===== config.mk =====
export PLATFORM = asap7
export DESIGN_NAME = i2c_master_wr_flat
export DESIGN_NICKNAME = d
export VERILOG_FILES = /design/src/rtl/i2c_master_wr_if.sv /design/src/rtl/i2c_master_wr.sv /design/src/flat_wrapper.sv
export SDC_FILE = /design/constraint.sdc
export NUM_CORES = 1
export LEC_CHECK = 0
export BUFFER_PORTS_ARGS = -buffer_cell BUFx2_ASAP7_75t_R
export CAP_MARGIN = 20
export CORE_ASPECT_RATIO = 1.1
export CORE_UTILIZATION = 25
export CORNER = TC
export DETAILED_ROUTE_END_ITERATION = 7
export MAX_ROUTING_LAYER = M5
export SYNTH_ARGS = -nofsm -noshare
export SYNTH_HDL_FRONTEND = slang
export SYNTH_SLANG_ARGS = --single-unit

===== constraint.sdc =====
# times in ps, capacitances in fF
create_clock -name clk -period 326 [get_ports clk]
set_input_delay 32.6 -clock clk [delete_from_list [all_inputs] [get_ports clk]]
set_output_delay 32.6 -clock clk [all_outputs]
set_load 2 [all_outputs]

===== src/rtl/i2c_master_wr_if.sv =====
// Request/status and open-drain pad signals of the single-byte I2C write master.
// Names are from the master's point of view; the slave modport is the user/pad side.
interface i2c_master_wr_if;
  logic       i_start;
  logic [6:0] i_addr;
  logic [7:0] i_wdata;
  logic       o_busy;
  logic       o_done;
  logic       o_ack_err;
  logic       o_scl_out;
  logic       o_sda_out;
  logic       i_sda_in;
  logic       i_scl_in;

  modport master (
    input  i_start, i_addr, i_wdata, i_sda_in, i_scl_in,
    output o_busy, o_done, o_ack_err, o_scl_out, o_sda_out
  );

  modport slave (
    output i_start, i_addr, i_wdata, i_sda_in, i_scl_in,
    input  o_busy, o_done, o_ack_err, o_scl_out, o_sda_out
  );
endinterface


===== src/rtl/i2c_master_wr.sv =====
// Single-byte I2C write master: START, addr+W, ACK, data, ACK, STOP on a quarter-bit timebase.
// Optional slave clock stretching is enabled by defining I2C_MASTER_CLKSTRETCH_EN.
module i2c_master_wr #(
  parameter int unsigned QTR_CYCLES = 25
) (
  input  logic            clk,
  input  logic            reset,
  i2c_master_wr_if.master bus
);

  localparam logic [15:0] QTR_LAST = 16'(QTR_CYCLES - 1);

  typedef enum logic [2:0] {
    IDLE,
    START,
    ADDR,
    ACK1,
    DATA,
    ACK2,
    STOP
  } state_t;

  state_t      r_state;
  logic [1:0]  r_q;
  logic [15:0] r_qcnt;
  logic [2:0]  r_bit;
  logic [7:0]  r_shift;
  logic [7:0]  r_wdata;
  logic        r_busy;
  logic        r_done;
  logic        r_ack_err;
  logic        r_scl;
  logic        r_sda;

  logic w_hold;
  logic w_tick;

`ifdef I2C_MASTER_CLKSTRETCH_EN
  // Slave holds SCL low while we release it during the high half of a bit.
  assign w_hold = r_q[1] & r_scl & ~bus.i_scl_in;
`else
  logic w_unused_scl_in;
  assign w_unused_scl_in = bus.i_scl_in;
  assign w_hold          = 1'b0;
`endif

  assign w_tick = r_busy && !w_hold && (r_qcnt == QTR_LAST);

  always_ff @(posedge clk or posedge reset) begin
    if (reset) begin
      r_state   <= IDLE;
      r_q       <= 2'd0;
      r_qcnt    <= 16'd0;
      r_bit     <= 3'd0;
      r_shift   <= 8'd0;
      r_wdata   <= 8'd0;
      r_busy    <= 1'b0;
      r_done    <= 1'b0;
      r_ack_err <= 1'b0;
      r_scl     <= 1'b1;
      r_sda     <= 1'b1;
    end else begin
      r_done <= 1'b0;
      if (!r_busy) begin
        if (bus.i_start) begin
          r_busy    <= 1'b1;
          r_state   <= START;
          r_shift   <= {bus.i_addr, 1'b0};
          r_wdata   <= bus.i_wdata;
          r_ack_err <= 1'b0;
          r_q       <= 2'd0;
          r_qcnt    <= 16'd0;
          r_bit     <= 3'd0;
        end
      end else if (w_tick) begin
        r_qcnt <= 16'd0;
        r_q    <= r_q + 2'd1;
        // Line levels are set on the tick that enters the next quarter.
        case (r_q)
          2'd1: begin
            r_scl <= 1'b1;
            if (r_state == START) r_sda <= 1'b0;
          end
          2'd2: begin
            if (r_state == STOP) r_sda <= 1'b1;
            if ((r_state == ACK1 || r_state == ACK2) && bus.i_sda_in) r_ack_err <= 1'b1;
          end
          2'd3: begin
            case (r_state)
              START: begin
                r_state <= ADDR;
                r_scl   <= 1'b0;
                r_sda   <= r_shift[7];
              end
              ADDR, DATA: begin
                r_shift <= {r_shift[6:0], 1'b0};
                r_scl   <= 1'b0;
                if (r_bit == 3'd7) begin
                  r_bit   <= 3'd0;
                  r_state <= (r_state == ADDR) ? ACK1 : ACK2;
                  r_sda   <= 1'b1;
                end else begin
                  r_bit <= r_bit + 3'd1;
                  r_sda <= r_shift[6];
                end
              end
              ACK1: begin
                r_scl <= 1'b0;
                if (r_ack_err) begin
                  r_state <= STOP;
                  r_sda   <= 1'b0;
                end else begin
                  r_state <= DATA;
                  r_shift <= r_wdata;
                  r_sda   <= r_wdata[7];
                end
              end
              ACK2: begin
                r_state <= STOP;
                r_scl   <= 1'b0;
                r_sda   <= 1'b0;
              end
              STOP: begin
                r_state <= IDLE;
                r_busy  <= 1'b0;
                r_done  <= 1'b1;
                r_scl   <= 1'b1;
                r_sda   <= 1'b1;
              end
              default: begin
                r_state <= IDLE;
                r_busy  <= 1'b0;
                r_scl   <= 1'b1;
                r_sda   <= 1'b1;
              end
            endcase
          end
          default: ;
        endcase
      end else if (!w_hold) begin
        r_qcnt <= r_qcnt + 16'd1;
      end
    end
  end

  assign bus.o_busy    = r_busy;
  assign bus.o_done    = r_done;
  assign bus.o_ack_err = r_ack_err;
  assign bus.o_scl_out = r_scl;
  assign bus.o_sda_out = r_sda;

endmodule


===== src/flat_wrapper.sv =====
// flat-port wrapper written by rule: the top's interface ports become plain ports
module i2c_master_wr_flat 
#(
  parameter int unsigned QTR_CYCLES = 25
)
  (clk, reset, bus_i_start, bus_i_addr, bus_i_wdata, bus_i_sda_in, bus_i_scl_in, bus_o_busy, bus_o_done, bus_o_ack_err, bus_o_scl_out, bus_o_sda_out);
  i2c_master_wr_if bus_i ();
  input  logic clk;
  input  logic reset;
  input wire logic [$bits(bus_i.i_start)-1:0] bus_i_start;
  input wire logic [$bits(bus_i.i_addr)-1:0] bus_i_addr;
  input wire logic [$bits(bus_i.i_wdata)-1:0] bus_i_wdata;
  input wire logic [$bits(bus_i.i_sda_in)-1:0] bus_i_sda_in;
  input wire logic [$bits(bus_i.i_scl_in)-1:0] bus_i_scl_in;
  output wire logic [$bits(bus_i.o_busy)-1:0] bus_o_busy;
  output wire logic [$bits(bus_i.o_done)-1:0] bus_o_done;
  output wire logic [$bits(bus_i.o_ack_err)-1:0] bus_o_ack_err;
  output wire logic [$bits(bus_i.o_scl_out)-1:0] bus_o_scl_out;
  output wire logic [$bits(bus_i.o_sda_out)-1:0] bus_o_sda_out;
  assign bus_i.i_start = bus_i_start;
  assign bus_i.i_addr = bus_i_addr;
  assign bus_i.i_wdata = bus_i_wdata;
  assign bus_i.i_sda_in = bus_i_sda_in;
  assign bus_i.i_scl_in = bus_i_scl_in;
  assign bus_o_busy = bus_i.o_busy;
  assign bus_o_done = bus_i.o_done;
  assign bus_o_ack_err = bus_i.o_ack_err;
  assign bus_o_scl_out = bus_i.o_scl_out;
  assign bus_o_sda_out = bus_i.o_sda_out;
  i2c_master_wr #(.QTR_CYCLES(QTR_CYCLES)) u_core (.clk(clk), .reset(reset), .bus(bus_i));
endmodule

==> flow_summary.ini, run 1 <==
[run_status]
run_status = finished clean

[timing]
finalMaxSlewViolations = 0
min_period_ps = 295
fmax_mhz = 3390
layout_setup_ws_ps = 31.2
worst_pin_slew_ps = 123
fin_crit_sh = 0.904
rsz0062_at_grt = no
fin_skew_ps = 4.01
setup_viol = 0
relSlewSlack = 0.615
hold_viol = 0
fin_tns_setup_ps = 0

[power]
p_per_area_nw_per_um2 = 15100
p_total_uw = 713
p_leak_nw = 32.5
ir_drop_mv = 3.29

[synthesis]
synth-seq-cells = 45
ys_warn_count = 1
syn_area_um2 = 38.9
avgSynthCellArea_um2 = 0.132
synth_cell_types = 30
ys_seq_area_frac = 0.439
synth_cells = 295

[critical_path]
crit_start = u_core.bus.o_busy
crit_chain = BUFx3 > OR2x2 > OA211x2 > NAND2x2 > AO32x1
crit_family = compound AO/OA/AOI/OAI gates
r2r_end = u_core.r_shift[0]
path_buf_inv = 1
reg2reg_depth = 5
cp.required_ps = 366
crit-reg2reg-launch = u_core.bus.o_busy
path_max_fanout = 13
cp_slowest_cell = DFFASRHQNx1
criticalPathCategory = reg2reg
reg2reg_setup_slack_ps = 31
cp-start-kind = register
slowest_delay_ps = 84
cp.arrival_ps = 335
setup.worst_path.end_class = register

[min_path]
hold_start = bus_i_start
whs_path_depth = 3
min_to = u_core.r_qcnt[1]
hold_path_class = in2reg

[routing]
drt-total-wl_um = 773
viasPerCell = 5.96
postRouteAntennaNets = 0
wl_per_cell_um = 1.61
drc = 0
first_pass_iters = 3
drt-initial-drc-count = 58
vias = 2857

[cts]
clk_latency_ps = 58
cts_buffers = 5
clock-sinks = 45
cts_tree = done
htree_num_levels = 2
cts_root_buffer = BUFx4
clockBufferDepth = 2
clkSlewWorstSetupHoldPaths_ps = 27

[cells_and_area]
instances_no_fill = 479
final_nets = 402
drive_gt1_frac = 0.292
syn_to_final_growth_pct = 21.4
layout_common_cells = INVx1, DFFASRHQNx1, TIEHIx1
fin_util = 0.308
diodes = 0

[place]
hpwlAfterDp_um = 583
port-buffer-count = 23
gp_congestion = 0.575
dp_slack_ps = 34.1
dp.cells = 462

[global_routing]
grt_max_degree = 28
grt_pass1_wl_um = 1290
grt_overflow = 0
grt_pass1_vias = 2744
grtUsageTotal = 0.0604

[floorplanning]
placementRows = 48
initial_core_util = 0.254
dieWidth_um = 13.9
ios = 25
design.core.area_um2 = 153
die_h_um = 15.1
die-area_um2 = 210

[job]
cap_violations = 0
area by class of cell:
class	count	area [µm²]
Sequential cell	45	17.1
Clock inverter	1	0.0875
Tie cell	45	1.97
Multi-Input combinational cell	188	18.6
Inverter	47	2.08
Timing Repair Buffer	50	3.97
Tap cell	96	2.80
Fill cell	727	106
Clock buffer	7	0.656
worst max path at each step:
stage                     cells past startpoint                 to
after floorplan                               6  u_core.r_shift[5]
after global routing                          6  u_core.r_shift[0]
after CTS                                     3         bus_o_busy
final                                         5  u_core.r_shift[0]
after global placement                        5  u_core.r_shift[2]
after detailed placement                      5  u_core.r_shift[2]
routing by layer:
metal	routed length, µm	share of wire	global-route usage	vias to the layer above
M1	-	-	-	1139
M2	323	0.42	0.103	1606
M3	392	0.51	0.0970	93
M4	35	0.045	0.0123	19
M5	20	0.026	0.0120	0
M6	0	0	-	0
M7	0	0	-	-
registers in the layout, indices dropped and copies added, names as in the netlist:
name / flops
u_core.r_qcnt: 16
u_core.r_shift: 8
u_core.r_wdata: 8
u_core.r_bit: 3
u_core.r_state: 3
u_core.r_q: 2
u_core.bus.o_ack_err: 1
u_core.bus.o_busy: 1
u_core.bus.o_done: 1
u_core.bus.o_scl_out: 1
u_core.bus.o_sda_out: 1
tightest hold or removal path: stages:
cell	delay [ps]
BUFx2	19
OR3x1	20
OAI21x1	8
per-stage QoR:
step,instance area (µm²),hold WS (ps)
6_report,47.2,3.61
5_1_grt,47.2,2.05
4_1_cts,47.2,2.41
3_5_place_dp,45.8,58.8
3_3_place_gp,45.8,59.4
2_1_floorplan,40.8,43.0
power breakdown:
group | leakage [nW] | internal [mW] | switching (mW) | total, mW
Sequential | 7.69 | 0.205 | 0.0391 | 0.244
Clock | 0.836 | 0.0354 | 0.0535 | 0.0889
Combinational | 24.0 | 0.199 | 0.181 | 0.380
Total | 32.5 | 0.439 | 0.274 | 0.713
logic make-up after synthesis:
family,Yosys count,share of synthesized area
AOI/OAI and AO/OA,95,0.251
xor gates and xnor gates,3,0.0124
buffers and inverters,61,0.0821
DFF,45,0.439
other,1,0.00112
and+or+nand+nor,90,0.215
Yosys cell counts, drive strengths merged:
cell,n,area (µm²)
OR5,1,0.117
OA21,22,2.25
INV,47,2.06
BUF,14,1.14
OR2,7,0.612
AND3,15,1.31
AO21,41,3.60
NAND3,1,0.160
AO221,2,0.292
DFFASRHQN,45,17.1
AOI21,7,0.816
XOR2,2,0.321
AO32,2,0.233
OA211,12,1.40
AND4,11,1.12
OR3,11,0.962
NOR2,12,1.05
XNOR2,1,0.160
NAND2,19,1.72
AND5,2,0.233
TIEHI,1,0.0437
AO31,1,0.233
OR4,7,0.729
OAI21,8,0.933
AND2,4,0.350
timing repair:
item	in CTS	in global routing
gates resized for setup	0	1
hold endpoints to repair	11	0
hold buffers	9	0
setup endpoints to repair	0	1
setup buffers	0	0
Note: power is estimated with default switching activity, not from simulation.
==> run 2: changes to the inputs <==
Settings changed: BUFFER_PORTS_ARGS -buffer_cell BUFx2_ASAP7_75t_R to default, DONT_BUFFER_PORTS from default to 1, MAX_ROUTING_LAYER M5 to default.
==> flow_summary.ini, run 2 (synthesis gave the netlist of run 1 again) <==
[run_status]
run_status = finished clean

[cts]
clkSlewWorstSetupHoldPaths_ps = 28
cts.hold.buffers_added = 30
clk_latency_ps = 59
cts_buffers = 5
cts_tree = done
htree_num_levels = 2
clock-sinks = 45
cts_setup_buffers = 0
clockBufferDepth = 2
cts_root_buffer = BUFx4
ctsResizeCount = 0

[routing]
first_pass_iters = 4
drt-initial-drc-count = 60
wl_per_cell_um = 1.62
postRouteAntennaNets = 0
drt-total-wl_um = 773
vias = 2862
drc = 0
viasPerCell = 6.00

[power]
ir_drop_mv = 2.64
p_per_area_nw_per_um2 = 15100
p_leak_nw = 32.5

[place]
gp_congestion = 0.533
port-buffer-count = 0
hpwlAfterDp_um = 569
dp.cells = 439

[timing]
fin_skew_ps = 4.73
setup_viol = 0
fmax_mhz = 3290
fin_tns_setup_ps = 0
relSlewSlack = 0.627
worst_pin_slew_ps = 119
finalMaxSlewViolations = 0
fin_crit_sh = 0.933
hold_viol = 0
min_period_ps = 304
rsz0062_at_grt = no

[critical_path]
reg2reg_setup_slack_ps = 27
reg2reg_depth = 5
setup.worst_path.end_class = primary output
cp.required_ps = 293
cp-start-kind = register
r2r_end = u_core.r_wdata[6]
path_max_fanout = 12
cp.arrival_ps = 271
criticalPathCategory = reg2out
crit-reg2reg-launch = u_core.bus.o_busy

[cells_and_area]
final_nets = 400
largest_register = u_core.r_qcnt
drive_gt1_frac = 0.286
syn_to_final_growth_pct = 21.2
diodes = 0
instances_no_fill = 477
layout_common_cells = INVx1, DFFASRHQNx1, TIEHIx1
largest_reg_flops = 16
top_regs = u_core.r_qcnt: 16 flops, u_core.r_shift: 8 flops, u_core.r_wdata: 8 flops
final_common_cell = INVx1
final.fill_count = 734

[floorplanning]
design.core.area_um2 = 153
dieWidth_um = 13.9
die-area_um2 = 210
placementRows = 48
ios = 25
die_h_um = 15.1
initial_core_util = 0.254

[global_routing]
grtUsageTotal = 0.0470
grt_overflow = 0
grt_pass1_wl_um = 1290
grt_max_degree = 27
grt_pass1_vias = 2748

[min_path]
whs_path_depth = 3
hold_path_class = in2reg
hold_start = bus_i_sda_in
min_to = u_core.bus.o_ack_err

[job]
cap_violations = 0
run 2: cell types whose count changed in the layout (fill, tap and decap cells not counted), sizes merged:
cell	delta
INV	+1
BUF	-3
run 2: layout make-up:
class                   instances  area, µm²  share of cell area
repair buffers                 48       3.88              0.0823
clock buffers                   6      0.583              0.0124
inverters                      47       2.07              0.0439
multi-input cells             188       18.6               0.395
flip-flops and latches         45       17.1               0.362
well taps                      96       2.80              0.0594
tie cells                      45       1.97              0.0418
clock inverters                 2      0.175             0.00371
run 2: worst max-delay path: stages (launching register included):
cell and delay (ps):
DFFASRHQNx1 85, BUFx3 42, INVx1 44, BUFx3 38
run 2: worst max-delay path by stage:
stage	start	end	slack (ps)	cells after the start
after floorplan	u_core.r_qcnt[13]	u_core.r_shift[5]	49	6
after global placement	u_core.bus.o_busy	u_core.r_shift[0]	36	5
after detailed placement	u_core.bus.o_busy	u_core.r_shift[0]	37	5
after CTS	u_core.bus.o_busy	bus_o_busy	20	3
after global routing	u_core.bus.o_busy	bus_o_busy	9	3
final	u_core.bus.o_busy	bus_o_busy	22	3
run 2: power by group:
part           switching (mW)  internal, mW  leakage, nW
combinational           0.179         0.198         23.9
clock                  0.0564        0.0341        0.870
sequential             0.0402         0.205         7.69
total                   0.276         0.437         32.5
run 2: per-stage QoR:
step	total power, mW	utilization	hold WS (ps)	setup WS (ps)	area (µm²)
floorplan	0.574	-	43.0	48.6	40.8
global placement	0.614	0.288	38.1	36.3	44.2
detailed placement	0.618	0.288	37.8	36.7	44.2
CTS	0.716	0.308	3.85	19.9	47.1
global route	0.743	0.308	2.30	9.22	47.1
finish	0.713	0.308	4.78	21.9	47.1
run 2: routing by layer:
layer,vias up,GRT usage,wire (µm)
M7,-,0,0
M6,0,0,0
M5,0,0.0132,20
M4,21,0.0125,39
M3,96,0.0974,399
M2,1610,0.105,314
M1,1135,-,-
==> run 3: changes to the inputs <==
Settings changed: ABC_AREA from default to 1, TNS_END_PERCENT from default to 5.
==> flow_summary.ini, run 3 <==
[cts]
clockBufferDepth = 2
ctsResizeCount = 0
clk_latency_ps = 59
clkSlewWorstSetupHoldPaths_ps = 30
cts_buffers = 5
clock-sinks = 45
htree_num_levels = 2
cts_root_buffer = BUFx4
cts_tree = done
cts_setup_buffers = 0

[cells_and_area]
final.fill_count = 813
largest_reg_flops = 16
final_nets = 449
drive_gt1_frac = 0.207
diodes = 0
syn_to_final_growth_pct = 19.3
final_common_cell = NOR2x1
largest_register = u_core.r_qcnt
top_regs = u_core.r_qcnt: 16 flops, u_core.r_shift: 8 flops, u_core.r_wdata: 8 flops
instances_no_fill = 532
layout_common_cells = NOR2x1, INVx1, DFFASRHQNx1, TIEHIx1, AO21x1

[synthesis]
synth_xor_area_frac = 0.0110
ys_seq_area_frac = 0.389
synth_cell_types = 29
synth_comb_area_leader = simple AND/OR/NAND/NOR gates
synth_fa_ha_area_frac = 0
synth.area.top_cells = DFFASRHQNx1, NOR2x1, OAI21x1
synth_top_area_share = 0.389
async_flop_share = 1.00
synthSimpleGateAreaFrac = 0.327
synth-seq-cells = 45
synth.most_common_cell = NOR2x1
syn_area_um2 = 43.8
ys_warn_count = 1
synth_compound_area_frac = 0.204
avgSynthCellArea_um2 = 0.128
yosys.area.top_type = DFFASRHQNx1
synth_common_cells = NOR2x1, INVx1, DFFASRHQNx1, AO21x1, NAND2x1
synth_cells = 343
synth_flop_cell = DFFASRHQNx1

[timing]
finalMaxSlewViolations = 0
worst_pin_slew_ps = 97.6
min_period_ps = 302
hold_viol = 0
setup_viol = 0
fmax_mhz = 3310
fin_skew_ps = 5.03
fin_crit_sh = 0.926
relSlewSlack = 0.695
fin_tns_setup_ps = 0
rsz0062_at_grt = no

[global_routing]
grt_max_degree = 23
grt_overflow = 0
grt_pass1_wl_um = 1420
grt_pass1_vias = 2932
grtUsageTotal = 0.0479

[critical_path]
r2r_end = u_core.r_bit[2]
cp-start-kind = register
reg2reg_depth = 8
crit_start = u_core.r_qcnt[4]
reg2reg_setup_slack_ps = 24
cp.required_ps = 368
criticalPathCategory = reg2reg
path_max_fanout = 6
crit-reg2reg-launch = u_core.r_qcnt[4]
endpoint = u_core.r_bit[2]
cp.arrival_ps = 344
setup.worst_path.end_class = register

[routing]
postRouteAntennaNets = 0
vias = 3068
wl_per_cell_um = 1.64
drc = 0
viasPerCell = 5.77
first_pass_iters = 4
drt-total-wl_um = 870
drt-initial-drc-count = 91

[power]
switching_share = 0.420
internal_power_uw = 284
ir_drop_mv = 2.18
p_switching_uw = 206
power_frac_comb = 0.412
pwr-share-clk = 0.189
p_per_area_nw_per_um2 = 9370
p_leak_nw = 35.2
sequentialPowerShare = 0.398

[floorplanning]
design.core.area_um2 = 173
dieWidth_um = 14.6
ios = 25
initial_core_util = 0.253
placementRows = 51
die_h_um = 15.9
die-area_um2 = 232

[run_status]
run_status = finished clean

[place]
dp.cells = 495
gp_congestion = 0.528
hpwlAfterDp_um = 662
port-buffer-count = 0

[min_path]
hold_path_class = in2reg
whs_path_depth = 4

[job]
cap_violations = 0
run 3: layout make-up:
class | instances | area (µm²) | area share
Tie cell | 45 | 1.97 | 0.0376
Clock buffer | 5 | 0.510 | 0.00976
Timing Repair Buffer | 41 | 3.22 | 0.0616
Sequential cell | 45 | 17.1 | 0.326
Clock inverter | 3 | 0.262 | 0.00502
Multi-Input combinational cell | 237 | 23.8 | 0.454
Inverter | 54 | 2.54 | 0.0485
Tap cell | 102 | 2.97 | 0.0569
run 3: cell families (layout without fill, tap and decap cells):
family / count (synthesis) / in the layout
AOI/OAI and AO/OA: 85 / 85
buffers and inverters: 60 / 103
other: 1 / 45
and+or+nand+nor: 149 / 149
xor gates and xnor gates: 3 / 3
DFF: 45 / 45
run 3: worst min path at each step:
stage	from	endpoint	slack, ps
after global placement	bus_i_wdata[7]	u_core.r_wdata[7]	41
after CTS	bus_i_start	u_core.r_wdata[0]	1
after global routing	bus_i_addr[4]	u_core.r_shift[5]	2
final	bus_i_addr[4]	u_core.r_shift[5]	4
after detailed placement	bus_i_wdata[7]	u_core.r_wdata[7]	41
after floorplan	bus_i_wdata[1]	u_core.r_wdata[1]	41
run 3: power groups by stage:
stage	Combinational, mW	Clock [mW]	Sequential [mW]
2_1_floorplan	0.174	0	0.195
3_3_place_gp	0.191	0	0.199
3_5_place_dp	0.193	0	0.199
4_1_cts	0.202	0.0957	0.195
5_1_grt	0.212	0.0994	0.198
6_report	0.202	0.0928	0.195
run 3: critical path, cell delays in order, from the launching register on:
cell,delay (ps)
DFFASRHQNx1,78
INVx1,33
NAND2x1,20
NOR2x1,15
NAND2x1,15
OAI21x1,25
NAND3x1,57
NOR3x1,28
NOR2x1,14
run 3: repair_timing:
item                                    CTS  global route
endpoints found under the setup margin    0             0
hold endpoints to repair                 42             1
hold buffers                             28             1
run 3: layer usage:
metal  routed length [µm]  GRT usage
M2                    372      0.110
M3                    437      0.100
M4                     38    0.00808
M5                     21     0.0138
M6                      0          0
M7                      0          0
run 3: metrics by stage:
step	setup WS [ps]	area, µm²	hold WS, ps	power (mW)	util
2_1_floorplan	34.7	45.8	40.5	0.369	-
3_3_place_gp	28.3	49.4	40.6	0.390	0.285
3_5_place_dp	26.2	49.4	40.8	0.392	0.285
4_1_cts	25.4	52.2	0.993	0.493	0.301
5_1_grt	11.8	52.3	1.89	0.510	0.302
6_report	24.2	52.3	3.76	0.490	0.302
